The PDK used here is ASAP7 with modified .lib files: the timing, capacitance and power values were changed, while the .lef, .gds and wire RC files are unchanged. All results below are for the modified .lib, and differ from what the original PDK gives.

### config.mk
export PLATFORM = asap7
export DESIGN_NAME = ddr3_cmd_arbiter
export DESIGN_NICKNAME = d
export VERILOG_FILES = /design/src/rtl/ddr3_cmd_arbiter.sv
export SDC_FILE = /design/constraint.sdc
export NUM_CORES = 1
export LEC_CHECK = 0
export ABC_AREA = 1
export BUFFER_PORTS_ARGS = -buffer_cell BUFx4_ASAP7_75t_R
export CORE_MARGIN = 1.2
export CORE_UTILIZATION = 44
export CORNER = TC
export CTS_BUF_LIST = BUFx8_ASAP7_75t_R BUFx16f_ASAP7_75t_R
export DETAILED_ROUTE_END_ITERATION = 6
export PLACE_DENSITY = 0.82
export RECOVER_POWER = 25
export SETUP_SLACK_MARGIN = 20.0
export SYNTH_ARGS = -nofsm -noshare
export SYNTH_HDL_FRONTEND = slang
export SYNTH_SLANG_ARGS = --single-unit
export TC_NLDM_LIB_FILES = /design/modified/asap7sc7p5t_AO_RVT_TT_nldm_211120.lib /design/modified/asap7sc7p5t_INVBUF_RVT_TT_nldm_220122.lib /design/modified/asap7sc7p5t_OA_RVT_TT_nldm_211120.lib /design/modified/asap7sc7p5t_SIMPLE_RVT_TT_nldm_211120.lib /design/modified/asap7sc7p5t_SEQ_RVT_TT_nldm_220123.lib
### constraint.sdc
# times in ps, capacitances in fF
create_clock -name clock -period 390 [get_ports clock]
set_input_delay 0 -clock clock [delete_from_list [all_inputs] [get_ports clock]]
set_output_delay 0 -clock clock [all_outputs]
set_load 10 [all_outputs]
### src/rtl/ddr3_cmd_arbiter.sv
// rtl/ddr3_cmd_arbiter.sv - two-requester DDR3 command arbiter with sequence lock and B anti-starvation
// Optional transfer statistics are enabled by defining DDR3_ARB_STATS_EN.
module ddr3_cmd_arbiter #(
    parameter int DDR_ROW_BITS = 13,
    parameter int STARVE_MAX   = 8
) (
    input  logic                    clock,
    input  logic                    reset,

    input  logic                    a_req_i,
    input  logic                    a_seq_i,
    input  logic [2:0]              a_cmd_i,
    input  logic [2:0]              a_ba_i,
    input  logic [DDR_ROW_BITS-1:0] a_adr_i,
    output logic                    a_rdy_o,

    input  logic                    b_req_i,
    input  logic                    b_seq_i,
    input  logic [2:0]              b_cmd_i,
    input  logic [2:0]              b_ba_i,
    input  logic [DDR_ROW_BITS-1:0] b_adr_i,
    output logic                    b_rdy_o,

    output logic                    ddl_req_o,
    output logic                    ddl_seq_o,
    output logic [2:0]              ddl_cmd_o,
    output logic [2:0]              ddl_ba_o,
    output logic [DDR_ROW_BITS-1:0] ddl_adr_o,
    input  logic                    ddl_rdy_i,
    input  logic                    ddl_ref_i,

`ifdef DDR3_ARB_STATS_EN
    output logic [15:0]             a_count_o,
    output logic [15:0]             b_count_o,
`endif
    output logic [1:0]              grant_o
);

    localparam logic [2:0] CMD_NOOP = 3'b111;
    localparam int         CW       = $clog2(STARVE_MAX + 1);
    localparam logic [CW-1:0] STARVE_LIM = CW'(STARVE_MAX);

    typedef enum logic [1:0] {
        IDLE  = 2'b00,
        GNT_A = 2'b01,
        GNT_B = 2'b10
    } state_t;

    state_t          state;
    logic [CW-1:0]   starve_cnt;
    logic            a_xfer;
    logic            b_xfer;
    logic            b_forced;

    assign a_xfer   = (state == GNT_A) && a_req_i && ddl_rdy_i;
    assign b_xfer   = (state == GNT_B) && b_req_i && ddl_rdy_i;
    assign b_forced = (starve_cnt == STARVE_LIM) && b_req_i;

    // grant_o is updated alongside state so it never lags or leads the owner.
    always_ff @(posedge clock or posedge reset) begin
        if (reset) begin
            state      <= IDLE;
            grant_o    <= 2'b00;
            starve_cnt <= '0;
        end else begin
            case (state)
                IDLE: begin
                    if (!b_req_i)
                        starve_cnt <= '0;
                    if (!ddl_ref_i) begin
                        if (b_forced) begin
                            state   <= GNT_B;
                            grant_o <= 2'b10;
                        end else if (a_req_i) begin
                            state   <= GNT_A;
                            grant_o <= 2'b01;
                        end else if (b_req_i) begin
                            state   <= GNT_B;
                            grant_o <= 2'b10;
                        end
                    end
                end
                GNT_A: begin
                    if (a_xfer) begin
                        if (b_req_i && (starve_cnt != STARVE_LIM))
                            starve_cnt <= starve_cnt + 1'b1;
                        if (!a_seq_i) begin
                            state   <= IDLE;
                            grant_o <= 2'b00;
                        end
                    end else if (!a_req_i) begin
                        state   <= IDLE;
                        grant_o <= 2'b00;
                    end
                end
                GNT_B: begin
                    if (b_xfer) begin
                        starve_cnt <= '0;
                        if (!b_seq_i) begin
                            state   <= IDLE;
                            grant_o <= 2'b00;
                        end
                    end else if (!b_req_i) begin
                        state   <= IDLE;
                        grant_o <= 2'b00;
                    end
                end
                default: begin
                    state   <= IDLE;
                    grant_o <= 2'b00;
                end
            endcase
        end
    end

    // Owner fields pass straight through so the grant adds no latency of its own.
    always_comb begin
        ddl_req_o = 1'b0;
        ddl_seq_o = 1'b0;
        ddl_cmd_o = CMD_NOOP;
        ddl_ba_o  = 3'b000;
        ddl_adr_o = '0;
        a_rdy_o   = 1'b0;
        b_rdy_o   = 1'b0;
        case (state)
            GNT_A: begin
                ddl_req_o = a_req_i;
                ddl_seq_o = a_seq_i;
                ddl_cmd_o = a_cmd_i;
                ddl_ba_o  = a_ba_i;
                ddl_adr_o = a_adr_i;
                a_rdy_o   = ddl_rdy_i;
            end
            GNT_B: begin
                ddl_req_o = b_req_i;
                ddl_seq_o = b_seq_i;
                ddl_cmd_o = b_cmd_i;
                ddl_ba_o  = b_ba_i;
                ddl_adr_o = b_adr_i;
                b_rdy_o   = ddl_rdy_i;
            end
            default: ;
        endcase
    end

`ifdef DDR3_ARB_STATS_EN
    always_ff @(posedge clock or posedge reset) begin
        if (reset) begin
            a_count_o <= 16'h0000;
            b_count_o <= 16'h0000;
        end else begin
            if (a_xfer)
                a_count_o <= a_count_o + 16'h0001;
            if (b_xfer)
                b_count_o <= b_count_o + 16'h0001;
        end
    end
`endif

endmodule
### asap7_excerpts/config.mk
# From asap7/config.mk (excerpt)
# The design's config.mk overrides what is set with ?=.
export DONT_USE_CELLS          = *x1p*_ASAP7* *xp*_ASAP7*
export DONT_USE_CELLS          += SDF* ICG*
export MIN_ROUTING_LAYER       ?= M2
export MIN_CLK_ROUTING_LAYER   ?= M4
export MAX_ROUTING_LAYER       ?= M7
### asap7_excerpts/tech.lef
# From asap7/lef/asap7_tech_1x_201209.lef (excerpt)
LAYER M2
  TYPE ROUTING ;
  DIRECTION HORIZONTAL ;
  WIDTH 0.018 ;
  PITCH 0.045 0.036 ;
END M2
LAYER M3
  TYPE ROUTING ;
  DIRECTION VERTICAL ;
  PITCH 0.036 ;
  WIDTH 0.018 ;
END M3
LAYER M4
  TYPE ROUTING ;
  DIRECTION HORIZONTAL ;
  PITCH 0.048 ;
  WIDTH 0.024 ;
END M4
LAYER M5
  TYPE ROUTING ;
  DIRECTION VERTICAL ;
  PITCH 0.048 ;
  WIDTH 0.024 ;
END M5
LAYER M6
  TYPE ROUTING ;
  DIRECTION HORIZONTAL ;
  PITCH 0.064 ;
  WIDTH 0.032 ;
END M6
LAYER M7
  TYPE ROUTING ;
  DIRECTION VERTICAL ;
  PITCH 0.064 ;
  WIDTH 0.032 ;
  TYPE ROUTING ;
  DIRECTION VERTICAL ;
END M7
# From asap7/lef/asap7sc7p5t_28_R_1x_220121a.lef (excerpt)
SITE asap7sc7p5t
  CLASS CORE ;
  SIZE 0.054 BY 0.270 ;
END asap7sc7p5t
### asap7_excerpts/setRC.tcl
# From asap7/setRC.tcl (excerpt)
# kohm/um and fF/um, for estimates until the routed wires are extracted.
set_layer_rc -layer M2 -resistance 4.62311E-02 -capacitance 1.84542E-01
set_layer_rc -layer M3 -resistance 3.63251E-02 -capacitance 1.53955E-01
set_layer_rc -layer M4 -resistance 2.03083E-02 -capacitance 1.89434E-01
set_layer_rc -layer M5 -resistance 1.93005E-02 -capacitance 1.71593E-01
set_layer_rc -layer M6 -resistance 1.18619E-02 -capacitance 1.76146E-01
set_layer_rc -layer M7 -resistance 1.25311E-02 -capacitance 1.47030E-01
set_wire_rc -signal -resistance 3.23151E-02 -capacitance 1.73323E-01
set_wire_rc -clock -resistance 5.13971E-02 -capacitance 1.44549E-01
### asap7_excerpts/modified/cells.lib
/* modified .lib: these are not the original PDK's values */
/* An excerpt, not the whole library; the values are the modified ones that the flow read. It holds,
   for a selection of cell families, the type with the most total area after synthesis (run 1). Some
   cells of the worst setup path after layout (run 1) are included. Delay tables are given for some
   arcs of that path, cut to the rows and columns near its slews and loads. Where several tables fit
   an arc's edges, the slowest sets its delay; tables that set no delay on this path are left out.
   Further tables are examples, with their first few index points only. Units and nominal
   conditions, the same in each file, are given once. Other cells, attributes and tables are
   omitted. */
/* /design/modified/asap7sc7p5t_AO_RVT_TT_nldm_211120.lib (modified) */
library (asap7sc7p5t_AO_RVT_TT_nldm_211120) {
  delay_model : table_lookup;
  capacitive_load_unit (1,ff);
  leakage_power_unit : "1pW";
  time_unit : "1ps";
  voltage_unit : "1V";
  nom_voltage : 0.7;
  lu_table_template (delay_template_7x7_x1) {
    variable_1 : input_net_transition;
    variable_2 : total_output_net_capacitance;
  }
  power_lut_template (power_template_7x7_x1) {
    variable_1 : input_transition_time;
    variable_2 : total_output_net_capacitance;
  }
  cell (AO22x2_ASAP7_75t_R) {
    area : 0.1458;
    leakage_power () {
      value : 207.044;
    }
    pin (Y) {
      direction : output;
      function : "(A1 * A2) + (B1 * B2)";
      timing () {
        related_pin : "A2";
        timing_sense : positive_unate;
        timing_type : combinational;
        when : "(A1 * !B1 * B2)";
        cell_fall (delay_template_7x7_x1) {
          index_1 ("10, 20");
          index_2 ("1.44, 2.88");
          values ( \
            "45.5489, 51.4063", \
            "49.7817, 55.6335" \
          );
        }
      }
      internal_power () {
        related_pin : "B2";
        when : "(!A1 * !A2 * B1)";
        rise_power (power_template_7x7_x1) {
          index_1 ("5, 10");
          index_2 ("1.44, 2.88, 5.76");
          values ( \
            "0.166602, 0.174744, 0.18295", \
            "0.162717, 0.170307, 0.178593" \
          );
        }
      }
    }
    pin (A1) {
      direction : input;
      capacitance : 0.464277;
      rise_capacitance : 0.464277;
      fall_capacitance : 0.463325;
    }
    pin (A2) {
      direction : input;
      capacitance : 0.508397;
      rise_capacitance : 0.502426;
      fall_capacitance : 0.508397;
    }
    pin (B1) {
      direction : input;
      capacitance : 0.496959;
      rise_capacitance : 0.496959;
      fall_capacitance : 0.489347;
    }
    pin (B2) {
      direction : input;
      capacitance : 0.532251;
      rise_capacitance : 0.532224;
      fall_capacitance : 0.532251;
    }
  }
}
/* /design/modified/asap7sc7p5t_INVBUF_RVT_TT_nldm_220122.lib (modified) */
library (asap7sc7p5t_INVBUF_RVT_TT_nldm_211120) {
  lu_table_template (delay_template_7x7_x1) {
    variable_1 : input_net_transition;
    variable_2 : total_output_net_capacitance;
  }
  cell (BUFx6f_ASAP7_75t_R) {
    area : 0.1458;
    leakage_power () {
      value : 429.736;
    }
    pin (Y) {
      direction : output;
      function : "A";
      timing () {
        related_pin : "A";
        timing_sense : positive_unate;
        timing_type : combinational;
        cell_fall (delay_template_7x7_x1) {
          index_1 ("10, 20, 40, 80, 160");
          index_2 ("2.88, 5.76, 11.52");
          values ( \
            "27.7667, 31.2998, 37.2147", \
            "33.3788, 36.8619, 42.7773", \
            "42.8197, 46.4756, 52.5966", \
            "55.8582, 59.8379, 66.2143", \
            "73.5057, 77.9602, 84.9321" \
          );
        }
      }
    }
    pin (A) {
      direction : input;
      capacitance : 1.03447;
      rise_capacitance : 1.03345;
      fall_capacitance : 1.03447;
    }
  }
  cell (INVx1_ASAP7_75t_R) {
    area : 0.04374;
    leakage_power () {
      value : 29.6721;
    }
    pin (Y) {
      direction : output;
      function : "!A";
    }
    pin (A) {
      direction : input;
      capacitance : 0.458747;
      rise_capacitance : 0.458747;
      fall_capacitance : 0.458539;
    }
  }
  cell (INVx4_ASAP7_75t_R) {
    area : 0.08748;
    pin (Y) {
      direction : output;
      function : "!A";
      timing () {
        related_pin : "A";
        timing_sense : negative_unate;
        timing_type : combinational;
        cell_rise (delay_template_7x7_x1) {
          index_1 ("20, 40");
          index_2 ("2.88, 5.76, 11.52");
          values ( \
            "11.253, 15.0991, 21.1721", \
            "15.1137, 20.4086, 28.3089" \
          );
        }
      }
    }
    pin (A) {
      direction : input;
      capacitance : 1.72897;
      rise_capacitance : 1.72871;
      fall_capacitance : 1.72897;
    }
  }
}
/* /design/modified/asap7sc7p5t_OA_RVT_TT_nldm_211120.lib (modified) */
library (asap7sc7p5t_OA_RVT_TT_nldm_211120) {
  lu_table_template (delay_template_7x7_x1) {
    variable_1 : input_net_transition;
    variable_2 : total_output_net_capacitance;
  }
  power_lut_template (power_template_7x7_x1) {
    variable_1 : input_transition_time;
    variable_2 : total_output_net_capacitance;
  }
  cell (OAI21x1_ASAP7_75t_R) {
    area : 0.11664;
    leakage_power () {
      value : 165.3;
    }
    pin (Y) {
      direction : output;
      function : "(!A1 * !A2) + (!B)";
      timing () {
        related_pin : "A1";
        timing_sense : negative_unate;
        timing_type : combinational;
        cell_rise (delay_template_7x7_x1) {
          index_1 ("5, 10");
          index_2 ("0.72, 1.44");
          values ( \
            "14.051, 17.9267", \
            "16.1141, 20.0287" \
          );
        }
      }
      internal_power () {
        related_pin : "B";
        when : "(!A1 * A2)";
        rise_power (power_template_7x7_x1) {
          index_1 ("5, 10");
          index_2 ("0.72, 1.44, 2.88");
          values ( \
            "0.295814, 0.298991, 0.304096", \
            "0.287197, 0.292952, 0.295043" \
          );
        }
      }
    }
    pin (A1) {
      direction : input;
      capacitance : 0.823176;
      rise_capacitance : 0.823176;
      fall_capacitance : 0.811817;
    }
    pin (A2) {
      direction : input;
      capacitance : 0.704848;
      rise_capacitance : 0.704848;
      fall_capacitance : 0.704792;
    }
    pin (B) {
      direction : input;
      capacitance : 0.925511;
      rise_capacitance : 0.923927;
      fall_capacitance : 0.925511;
    }
  }
}
/* /design/modified/asap7sc7p5t_SIMPLE_RVT_TT_nldm_211120.lib (modified) */
library (asap7sc7p5t_SIMPLE_RVT_TT_nldm_211120) {
  lu_table_template (delay_template_7x7_x1) {
    variable_1 : input_net_transition;
    variable_2 : total_output_net_capacitance;
  }
  cell (AND2x2_ASAP7_75t_R) {
    area : 0.08748;
    leakage_power () {
      value : 118.331;
    }
    pin (Y) {
      direction : output;
      function : "(A * B)";
      timing () {
        related_pin : "A";
        timing_sense : positive_unate;
        timing_type : combinational;
        cell_rise (delay_template_7x7_x1) {
          index_1 ("5, 10");
          index_2 ("1.44, 2.88");
          values ( \
            "20.9951, 24.8666", \
            "22.3038, 26.1636" \
          );
        }
      }
    }
    pin (A) {
      direction : input;
      capacitance : 0.386661;
      rise_capacitance : 0.386661;
      fall_capacitance : 0.376082;
    }
    pin (B) {
      direction : input;
      capacitance : 0.421058;
      rise_capacitance : 0.42082;
      fall_capacitance : 0.421058;
    }
  }
  cell (NAND3x1_ASAP7_75t_R) {
    area : 0.16038;
    leakage_power () {
      value : 104.118;
    }
    pin (Y) {
      direction : output;
      function : "(!A) + (!B) + (!C)";
      timing () {
        related_pin : "A";
        timing_sense : negative_unate;
        timing_type : combinational;
        cell_rise (delay_template_7x7_x1) {
          index_1 ("5, 10");
          index_2 ("0.72, 1.44, 2.88");
          values ( \
            "11.5664, 15.3653, 22.4496", \
            "13.5164, 17.337, 24.4406" \
          );
        }
      }
    }
    pin (A) {
      direction : input;
      capacitance : 1.15129;
      rise_capacitance : 1.15032;
      fall_capacitance : 1.15129;
    }
    pin (B) {
      direction : input;
      capacitance : 1.12169;
      rise_capacitance : 1.12169;
      fall_capacitance : 1.07438;
    }
    pin (C) {
      direction : input;
      capacitance : 1.07512;
      rise_capacitance : 1.07512;
      fall_capacitance : 1.02334;
    }
  }
  cell (NOR2x2_ASAP7_75t_R) {
    area : 0.1458;
    pin (Y) {
      direction : output;
      function : "(!A * !B)";
      timing () {
        related_pin : "A";
        timing_sense : negative_unate;
        timing_type : combinational;
        cell_fall (delay_template_7x7_x1) {
          index_1 ("10, 20");
          index_2 ("2.88, 5.76");
          values ( \
            "13.8093, 18.9649", \
            "17.5758, 22.754" \
          );
        }
      }
    }
    pin (A) {
      direction : input;
      capacitance : 2.04664;
      rise_capacitance : 1.9744;
      fall_capacitance : 2.04664;
    }
    pin (B) {
      direction : input;
      capacitance : 2.17388;
      rise_capacitance : 2.17388;
      fall_capacitance : 2.16613;
    }
  }
  cell (NOR3x1_ASAP7_75t_R) {
    area : 0.16038;
    leakage_power () {
      value : 117.108;
    }
    pin (Y) {
      direction : output;
      function : "(!A * !B * !C)";
    }
    pin (A) {
      direction : input;
      capacitance : 1.39479;
      rise_capacitance : 1.39479;
      fall_capacitance : 1.39153;
    }
    pin (B) {
      direction : input;
      capacitance : 1.3549;
      rise_capacitance : 1.30059;
      fall_capacitance : 1.3549;
    }
    pin (C) {
      direction : input;
      capacitance : 1.30931;
      rise_capacitance : 1.24926;
      fall_capacitance : 1.30931;
    }
  }
  cell (TIEHIx1_ASAP7_75t_R) {
    area : 0.04374;
    leakage_power () {
      value : 0.5261;
    }
    pin (H) {
      direction : output;
      function : "1";
    }
  }
}
/* /design/modified/asap7sc7p5t_SEQ_RVT_TT_nldm_220123.lib (modified) */
library (asap7sc7p5t_SEQ_RVT_TT_nldm_220123) {
  lu_table_template (delay_template_7x7) {
    variable_1 : input_net_transition;
    variable_2 : total_output_net_capacitance;
  }
  power_lut_template (passive_power_template_7x1) {
    variable_1 : input_transition_time;
  }
  cell (DFFASRHQNx1_ASAP7_75t_R) {
    area : 0.37908;
    leakage_power () {
      value : 167.362;
    }
    pin (QN) {
      direction : output;
      function : "IQN";
      timing () {
        related_pin : "CLK";
        timing_sense : non_unate;
        timing_type : rising_edge;
        cell_fall (delay_template_7x7) {
          index_1 ("5, 10, 20, 40");
          index_2 ("0.72, 1.44");
          values ( \
            "96.262, 106.965", \
            "99.4112, 110.139", \
            "105.589, 116.319", \
            "115.999, 126.743" \
          );
        }
      }
    }
    pin (CLK) {
      direction : input;
      capacitance : 0.430496;
      rise_capacitance : 0.430496;
      fall_capacitance : 0.428819;
      internal_power () {
        when : "(!D * !RESETN * !SETN * !QN)";
        rise_power (passive_power_template_7x1) {
          index_1 ("5, 10, 20");
          values ( \
            "0.232302, 0.229774, 0.225528" \
          );
        }
      }
    }
    pin (D) {
      direction : input;
      capacitance : 0.522361;
      rise_capacitance : 0.522361;
      fall_capacitance : 0.519642;
    }
    pin (RESETN) {
      direction : input;
      capacitance : 0.688005;
      rise_capacitance : 0.688005;
      fall_capacitance : 0.685711;
    }
    pin (SETN) {
      direction : input;
      capacitance : 1.00389;
      rise_capacitance : 1.00183;
      fall_capacitance : 1.00389;
    }
    ff (IQN,IQNN) {
      clear : "!SETN";
      clocked_on : "CLK";
      next_state : "!D";
      preset : "!RESETN";
    }
  }
}
(results with the modified .lib)
### Use of the excerpt's cells after synthesis (run 1)

Cells by type
* AO22x2: number 17, area of all instances 2.479 sq um
* DFFASRHQNx1: number 6, area of all instances 2.274 sq um
* OAI21x1: number 13, area of all instances 1.516 sq um
* NAND3x1: number 8, area of all instances 1.283 sq um
* INVx1: number 21, area of all instances 0.919 sq um
* NOR3x1: number 4, area of all instances 0.642 sq um
* AND2x2: number 5, area of all instances 0.437 sq um
* BUFx6f: number 3, area of all instances 0.437 sq um
* NOR2x2: number 1, area of all instances 0.146 sq um
* INVx4: number 1, area of all instances 0.087 sq um
* TIEHIx1: number 1, area of all instances 0.044 sq um
* types not in the excerpt (10): number 32, area of all instances 3.193 sq um
* all cells: number 112, area of all instances 13.457 sq um

### Slew, load and delay along the final worst setup path (run 1)

Loads are pin plus wire capacitance. Wire resistance can move a delay away from a plain table lookup.

* path type: flip-flop to output port
* clock arrival at the launching flip-flop: 67.3 ps

Arc by arc
* DFFASRHQNx1: pins CLK -> QN, edges rise -> fall, wire delay to the input 0.0 ps, slew at the input 15.0 ps, output load 1.19 fF, cell delay 109.5 ps, output arrival 176.8 ps
* BUFx6f: pins A -> Y, edges fall -> fall, wire delay to the input 0.1 ps, slew at the input 46.3 ps, output load 5.59 fF, cell delay 48.0 ps, output arrival 224.9 ps
* INVx4: pins A -> Y, edges fall -> rise, wire delay to the input 0.9 ps, slew at the input 20.0 ps, output load 3.91 fF, cell delay 12.5 ps, output arrival 238.3 ps
* NOR2x2: pins A -> Y, edges rise -> fall, wire delay to the input 0.5 ps, slew at the input 14.7 ps, output load 5.47 fF, cell delay 19.9 ps, output arrival 258.7 ps
* BUFx6f: pins A -> Y, edges fall -> fall, wire delay to the input 0.9 ps, slew at the input 27.2 ps, output load 5.62 fF, cell delay 39.8 ps, output arrival 299.4 ps
* AO22x2: pins A2 -> Y, edges fall -> fall, wire delay to the input 0.8 ps, slew at the input 18.6 ps, output load 1.26 fF, cell delay 48.5 ps, output arrival 348.7 ps
* BUFx6f: pins A -> Y, edges fall -> fall, wire delay to the input 0.1 ps, slew at the input 18.2 ps, output load 10.16 fF, cell delay 39.9 ps, output arrival 388.7 ps

* arrival: 389.5 ps
* required time: 390.0 ps
* path slack: 0.5 ps

(results with the modified .lib)
==> impl_metrics.yaml, run 1 <==
outcome:
  outcome: "finished, final reports clean"
global_routing:
  grt_max_degree: 7
  grt_remaining_overflow: 0
  first_global_vias: 1553
  grt_pass1_wl_um: 795
  grt_util_all_layers_pct: 10.66
cells_and_area:
  diodes: 0
  final_cell_mix: "BUFx4 (47), BUFx6f (34), INVx1 (21), AO22x2 (17), OAI21x1 (13)"
  ff_latch_area_um2: 2.274
  layout-drive-gt1-share_pct: 64.59
  layout_commonest_cell: "BUFx4"
  fin_area_um2: 26.00
  fillCellCount: 77
  area_growth_pct: 93.18
  nNetsFinal: 257
  multiInputGateArea_um2: 9.535
route:
  drt-total-wl_um: 564
  wl_m3_um: 279
  wl_m2_um: 170
  wl_per_cell_um: 2.283
  postRouteAntennaNets: 0
  wl_m4_um: 66
  via_count: 1547
  via_per_inst: 6.263
  drt_pass1_iterations: 2
  drt_iter0_drc: 15
  drc_errors: 0
pwr:
  power_leakage_nw: 28.00
  p_per_area_nw_per_um2: 14310
  ir_drop_mv: 11.36
clock_tree:
  path_clk_slew_ps: 15
  clk_latency_ps: 67
  cts-htree-levels: 1
  tritoncts: "done"
  clock-sinks: 6
  clock_path_buffers: 2
  root_buffer: "BUFx8"
  numCtsBuffers: 3
synthesis:
  ys_warn_count: 1
  ys_ff_latch: 6
  synth.avg_cell_area_um2: 0.1202
  synth_cells: 112
  synth_top_cell_by_area: "AO22x2"
  synth_top_area_share_pct: 18.42
  yosys.cell_types.count: 21
  synth_area_leaders: "AO22x2 (18%), DFFASRHQNx1 (17%), OAI21x1 (11%)"
  syn_area_um2: 13.46
  yosysSeqAreaShare_pct: 16.90
worst_hold_path:
  hold_depth: 5
  min_from: "b_seq_i"
  hold_class: "in -> reg"
  hold-path-endpoint: "state[1]"
sta:
  hold_violations: 0
  setup_viol: 0
  final-max-slew-violation-count: 0
  whs_ps: 5.142
  fin_crit_ps: 389.5
  worst_pin_slew_ps: 61.88
  timing.final.crit_share_pct: 99.88
  grt_setup_unrepaired: "true"
  fmax_mhz: 2567
  setup_ws_ps: 0.4677
  slew_headroom_pct: 80.66
  fin_worst_skew_ps: 1.493
  final.setup.tns_ps: 0
worst_setup_path:
  cp-end-kind: "output port"
  cp-start-kind: "flip-flop"
  r2r_start: "state[1]"
  rr_endpoint: "starve_cnt[1]"
  r2r_cells: 9
  path_class: "reg -> out"
  max_stage_delay_ps: 109
  required_ps: 390
  critPathMostFrequentCell: "BUFx6f"
  slowest_stage: "DFFASRHQNx1"
  worstPathArrival_ps: 390
  crit_fanout: 6
  r2r_slack_ps: 9
  path_cells: "BUFx6f, INVx4, NOR2x2, BUFx6f, AO22x2, BUFx6f"
placement:
  place_ws_ps: 12.16
  place_congestion: 0.5229
  place_area_um2: 22.12
  hpwlAfterDp_um: 362.8
  port_buffers: 70
floorplanning:
  start_util_pct: 48.10
  core_area_um2: 27.98
  die_h_um: 7.930
  die_area_um2: 62.88
  rows: 19
  io_pins: 71
  die_x_um: 7.930
run:
  maxCapViolations: 0
worst max-delay path by stage:
| stage | from | end |
|---|---|---|
| after floorplan | state[1] | state[1] |
| after global placement | state[0] | starve_cnt[1] |
| after detailed placement | state[0] | starve_cnt[1] |
| after CTS | state[1] | ddl_adr_o[9] |
| after global routing | state[1] | ddl_adr_o[10] |
| final | state[1] | ddl_adr_o[10] |
synth_stat cells, drive strengths merged:
cell and count:
INV 25, AO22 17, NAND2 14, OAI21 13, NAND3 8, BUF 7
AND2 6, DFFASRHQN 6, NOR2 5, NOR3 4, AND3 3, AOI22 3
TIEHI 1
sequential cells by signal (all words and copies together) (netlist names):
name and count:
state 2, starve_cnt 4
where the power goes:
group / total [mW] / switching, mW / internal [mW]
Clock: 0.0241 / 0.00707 / 0.0170
Sequential: 0.0202 / 0.00254 / 0.0177
Combinational: 0.328 / 0.212 / 0.116
Total: 0.372 / 0.221 / 0.151
routing by layer:
layer  global-route usage, %  share of wire, %
M2                     19.87                30
M3                     22.92                49
M4                     4.781                12
M5                     4.132               8.3
M6                         0                 0
M7                         0                 0
layout make-up:
type,instances,share of cell area (%)
timing repair buffer,96,42.51
multi-input combinational,73,36.68
sequential,6,8.749
inverter,25,4.767
tap,38,4.262
clock buffer,3,2.019
tie,6,1.010
per-stage QoR:
step / power (mW) / instances / util, %
after floorplan: 0.2344 / 117 / -
after global placement: 0.2886 / 226 / 79.05
after detailed placement: 0.2910 / 226 / 79.05
after CTS: 0.3630 / 247 / 92.13
after global routing: 0.3831 / 247 / 92.91
final: 0.3721 / 247 / 92.91
timing repair:
item,in CTS,in global routing
gates cloned,5,0
setup buffers,10,0
hold endpoints to repair,6,0
hold buffers,3,0
setup endpoints to repair,23,27
resized for setup,60,5
pin swaps,18,13
worst max-delay path, delay by kind of cell (launching register included):
family          cells  cell delay [ps]
simple gates        1               20
flops               1              109
compound gates      1               48
buf+inv             4              140
kinds of logic (layout without fill, tap and decap cells):
group           count (synthesis)  in the layout  share of synthesized area, %
compound gates                 33             33                         32.94
flops                           6              6                         16.90
buf+inv                        32            124                         14.73
simple gates                   40             40                         35.10
other cells                     1              6                        0.3250
Power figures use the tool's default switching activity.
==> inputs of run 2 (changes only) <==
Settings changed: ABC_AREA 1 to 0, CORE_UTILIZATION 44 to 41, PLACE_DENSITY 0.82 to 0.81.
(results with the modified .lib)
==> run 2 against run 1 <==
Compared with the run above:
- register-to-register slack improved by 6 ps
- clock skew fell by 0.32 ps
- cell count fell by 16%
- maximum frequency rose by 3.9%
- via count fell by 19%
- first-iteration DRC count fell by 27%
- power fell by 69%
- utilization fell by 11 points
- clock-buffer cell count did not move
- sequential share of layout area rose by 1.6 points
- sequential power fell by 45%
- critical path type is now reg -> reg
==> impl_metrics.yaml, run 2 <==
cells_and_area:
  diodes: 0
  multiInputGateArea_um2: 8.209
  largest_reg_flops: 4
  area_growth_pct: 88.71
  fillCellCount: 128
  final_cell_mix: "BUFx4 (47), BUFx6f (23), AO22x2 (17), INVx1 (8)"
  nNetsFinal: 217
  largest_register: "starve_cnt"
  ff_latch_area_um2: 2.274
  layout-drive-gt1-share_pct: 73.37
  top_regs: "starve_cnt: 4 flops, state: 2 flops"
  layout_commonest_cell: "BUFx4"
  finalNonFillerCells: 207
clock_tree:
  clock-sinks: 6
  path_clk_slew_ps: 15
  root_buffer: "BUFx8"
  numCtsBuffers: 3
  cts-htree-levels: 1
  tritoncts: "done"
  clock_path_buffers: 2
  clk_latency_ps: 67
pwr:
  p_per_area_nw_per_um2: 5188
  power_leakage_nw: 24.93
  ir_drop_mv: 4.406
global_routing:
  first_global_vias: 1294
  grt_pass1_wl_um: 594
  grt_remaining_overflow: 0
  grt_max_degree: 19
  grt_util_all_layers_pct: 7.884
route:
  postRouteAntennaNets: 0
  via_per_inst: 6.043
  drt-total-wl_um: 405
  drt_iter0_drc: 11
  via_count: 1251
  wl_per_cell_um: 1.957
  drc_errors: 0
  drt_pass1_iterations: 2
sta:
  timing.final.crit_share_pct: 96.15
  worst_pin_slew_ps: 96.68
  setup_viol: 0
  slew_headroom_pct: 69.79
  grt_setup_unrepaired: "true"
  fmax_mhz: 2667
  fin_worst_skew_ps: 1.176
  final.setup.tns_ps: 0
  hold_violations: 0
  fin_crit_ps: 375.0
  final-max-slew-violation-count: 0
floorplanning:
  core_area_um2: 26.87
  die_h_um: 7.723
  die_x_um: 7.723
  io_pins: 71
  rows: 19
  die_area_um2: 59.64
  start_util_pct: 43.24
run:
  maxCapViolations: 0
synthesis:
  synth_top_cell_by_area: "AO22x1"
  synth_area_leaders: "AO22x1 (20%), DFFASRHQNx1 (20%), AO31x2 (8.0%)"
  ys_ff_latch: 6
  yosys.cell_types.count: 27
  synth_common_cells: "AO22x1 (18), INVx1 (8), AND4x1 (6), BUFx2 (6), DFFASRHQNx1 (6)"
  synth.avg_cell_area_um2: 0.1306
  post-synth-top-count-cell: "AO22x1"
  synth-main-ff-cell: "DFFASRHQNx1"
  ys_warn_count: 1
  async_flop_share_pct: 100.0
  synth_cells: 89
  yosysSeqAreaShare_pct: 19.57
  syn_area_um2: 11.62
  synth_top_area_share_pct: 20.33
worst_setup_path:
  crit_fanout: 5
  cp-end-kind: "flip-flop"
  required_ps: 426
  cp-start-kind: "flip-flop"
  worstPathArrival_ps: 411
  path_class: "reg -> reg"
placement:
  port_buffers: 70
  place_congestion: 0.5087
  dpl.cell_count: 196
  hpwlAfterDp_um: 316.5
outcome:
  outcome: "finished, final reports clean"
worst_hold_path:
  hold_class: "in -> reg"
[run 2: area by class of cell]
class                      count  share of cell area, %
tie                            6                  1.197
sequential                     6                  10.37
multi-input combinational     63                  37.43
clock buffer                   3                  2.394
inverter                       9                  1.995
tap                           38                  5.053
timing repair buffer          82                  41.56
[run 2: path summary, 6_finish.rpt]
kind | from | endpoint | slack (ps) | depth (start not counted)
max | state[1] | starve_cnt[1] | 15 | 6
min | b_req_i | state[0] | 3 | 3
max reg2reg | state[1] | starve_cnt[1] | 15 | 6
min reg2reg | starve_cnt[1] | starve_cnt[1] | 143 | 2
max in group asynchronous | reset | starve_cnt[1] | 353 | 5
min in group asynchronous | reset | starve_cnt[3] | 17 | 5
[run 2: metrics by stage]
stage               utilization [%]  hold slack [ps]  total power [mW]  area, um^2  setup WS (ps)
floorplan                         -           -30.76           0.06140       11.84          19.14
global placement              72.27            10.47           0.07852       19.42          28.99
detailed placement            72.27            11.46           0.07897       19.42          20.82
CTS                           79.60            1.144            0.1090       21.39          16.32
global route                  81.61            4.867            0.1169       21.93          7.238
finish                        81.61            2.625            0.1138       21.93          15.02
[run 2: what timing repair did]
item	4_1_cts	5_1_grt
endpoints found under the setup margin	21	24
setup buffers	4	0
hold endpoints to repair	7	0
pin swaps	0	19
gates resized for setup	34	28
hold buffers	4	0
[run 2: routing by layer]
metal  up-vias  track usage [%]  routed length [um]
M6           2                0                   0
M1         485                -                   -
M2         605            14.63                 117
M5           2            5.460                  62
M3         103            15.71                 194
M7           -                0                   0
M4          54            3.011                  30
[run 2: cell families (layout without fill, tap and decap cells)]
| family | after synthesis | after routing | share of synthesized area (%) |
|---|---|---|---|
| AOI/OAI and AO/OA | 34 | 34 | 42.66 |
| and+or+nand+nor | 26 | 26 | 20.70 |
| buffers and inverters | 19 | 94 | 12.55 |
| DFF | 6 | 6 | 19.57 |
| xor gates and xnor gates | 3 | 3 | 4.141 |
| other | 1 | 6 | 0.3764 |
[run 2: report_power, final]
part           switching (mW)  leakage (nW)  internal, mW
Sequential           0.000680         0.504        0.0104
Clock                 0.00763         0.752        0.0170
Combinational          0.0478          23.7        0.0302
Total                  0.0561          24.9        0.0576
[run 2: critical path, cell delays in order (launching register included)]
cell and delay, ps:
DFFASRHQNx1 108, BUFx3 46, BUFx6f 30, AND4x1 28, OA31x2 50, AND4x1 38, AO31x2 42
==> inputs of run 3 (changes only) <==
Clock period 390 ps to 380 ps, I/O delays scaled along.
(results with the modified .lib)
==> run 3 against run 2 <==
Compared with the run above:
- non-clock buffer count up 5
- global-route usage grew 0.84 points
- via count is 6.2% higher
- utilization rose by 3.4 points
- combinational power rose by 7.3%
- clock power is 3% higher
- power grew 6.1%
- wire length is 6.2% higher
- clock skew fell by 0.18 ps
- worst hold slack better by 6.6 ps
- die area unchanged
==> impl_metrics.yaml, run 3 (synthesized netlist as in run 2, its figures left out) <==
clock_tree:
  numCtsBuffers: 3
  path_clk_slew_ps: 15
  root_buffer: "BUFx8"
  clk_latency_ps: 67
  cts-htree-levels: 1
  clock_path_buffers: 2
  tritoncts: "done"
  clock-sinks: 6
placement:
  port_buffers: 70
  place_congestion: 0.5167
  place_area_um2: 19.44
  hpwlAfterDp_um: 318.9
route:
  drt-total-wl_um: 430
  via_count: 1329
  postRouteAntennaNets: 0
  drt_pass1_iterations: 2
  wl_m4_um: 53
  via_per_inst: 6.210
  drc_errors: 0
  wl_m3_um: 197
  wl_m2_um: 117
  wl_per_cell_um: 2.009
  drt_iter0_drc: 44
sta:
  timing.final.crit_share_pct: 99.25
  grt_setup_unrepaired: "true"
  final-max-slew-violation-count: 0
  fin_worst_skew_ps: 0.9995
  setup_viol: 0
  fmax_mhz: 2651
  whs_ps: 9.222
  worst_pin_slew_ps: 104.8
  fin_crit_ps: 377.2
  hold_violations: 0
  slew_headroom_pct: 67.24
pwr:
  power_leakage_nw: 26.52
  ir_drop_mv: 2.947
  p_per_area_nw_per_um2: 5283
global_routing:
  grtUsagem4_pct: 4.832
  first_global_vias: 1327
  busiest_layer: "M3"
  grt_pass1_wl_um: 642
  grt_remaining_overflow: 0
  grt_max_degree: 19
  grt_use_m3_pct: 17.20
  grt_util_all_layers_pct: 8.725
  gr-usage-m2_pct: 15.38
cells_and_area:
  layout-drive-gt1-share_pct: 76.14
  fillCellCount: 118
  fin_area_um2: 22.85
  largest_register: "starve_cnt"
  largest_reg_flops: 4
  area_growth_pct: 96.62
  layout_commonest_cell: "BUFx4"
  nNetsFinal: 224
  final_cell_mix: "BUFx4 (49), BUFx6f (24), AO22x2 (18), BUFx3 (9), INVx1 (7)"
  utilization_pct: 85.02
  top_regs: "starve_cnt: 4 flops, state: 2 flops"
  diodes: 0
worst_setup_path:
  path_class: "reg -> out"
  crit_fanout: 9
  worstPathArrival_ps: 377
  cp-end-kind: "output port"
  cp-start-kind: "flip-flop"
  required_ps: 380
floorplanning:
  die_area_um2: 59.64
  die_x_um: 7.723
  start_util_pct: 43.24
  io_pins: 71
  core_area_um2: 26.87
  rows: 19
  die_h_um: 7.723
outcome:
  outcome: "finished, final reports clean"
worst_hold_path:
  hold_class: "in -> reg"
run:
  maxCapViolations: 0
## run 3: cell count changes in the layout (fill, tap and decap cells not counted), sizes merged
cell  previous run  this run
AND2             5         7
BUF             85        90
## run 3: per-layer routing
metal,part of all wire [%],vias up
M1,-,501
M2,27,642
M3,46,129
M4,12,57
M5,14,0
M6,0,0
M7,0,-
## run 3: worst max-delay path, stage by stage, from the launching register on
cell and delay (ps):
DFFASRHQNx1 131, BUFx3 60, AND2x4 29, AO22x2 48, BUFx6f 40
## run 3: path summary, 6_finish.rpt
| kind | start | endpoint | slack [ps] | cells after the start |
|---|---|---|---|---|
| min in group asynchronous | reset | starve_cnt[1] | 16 | 5 |
| max in group asynchronous | reset | starve_cnt[3] | 343 | 5 |
| min | ddl_rdy_i | starve_cnt[0] | 9 | 4 |
| max reg2reg | state[1] | starve_cnt[1] | 11 | 5 |
| min reg2reg | starve_cnt[1] | starve_cnt[1] | 148 | 2 |
| max | state[1] | ddl_adr_o[6] | 3 | 4 |
## run 3: through the flow
step	TNS [ps]	instances	worst slack, ps	power [mW]
2_1_floorplan	0	94	16.14	0.06305
4_1_cts	-5.236	210	-0.8807	0.1192
3_5_place_dp	0	196	17.90	0.08128
5_1_grt	-34.14	214	-4.904	0.1247
6_report	0	214	2.846	0.1207
3_3_place_gp	0	196	25.11	0.08081
## run 3: repair_timing
item,in CTS,in global routing
setup buffers,4,4
gates resized for setup,65,1
hold buffers,5,0
pin swaps,3,4
hold endpoints to repair,7,0
endpoints found under the setup margin,22,22
cloned,2,0
## run 3: area by class of cell
type	count	area [um^2]	area share (%)
clock buffer	3	0.5249	2.297
inverter	9	0.4520	1.978
multi-input combinational	65	8.573	37.52
sequential	6	2.274	9.955
tap	38	1.108	4.850
tie	6	0.2624	1.149
timing repair buffer	87	9.652	42.25
## run 3: power breakdown
group          internal [mW]  switching (mW)
clock                 0.0175         0.00790
sequential            0.0107        0.000939
combinational         0.0333          0.0504
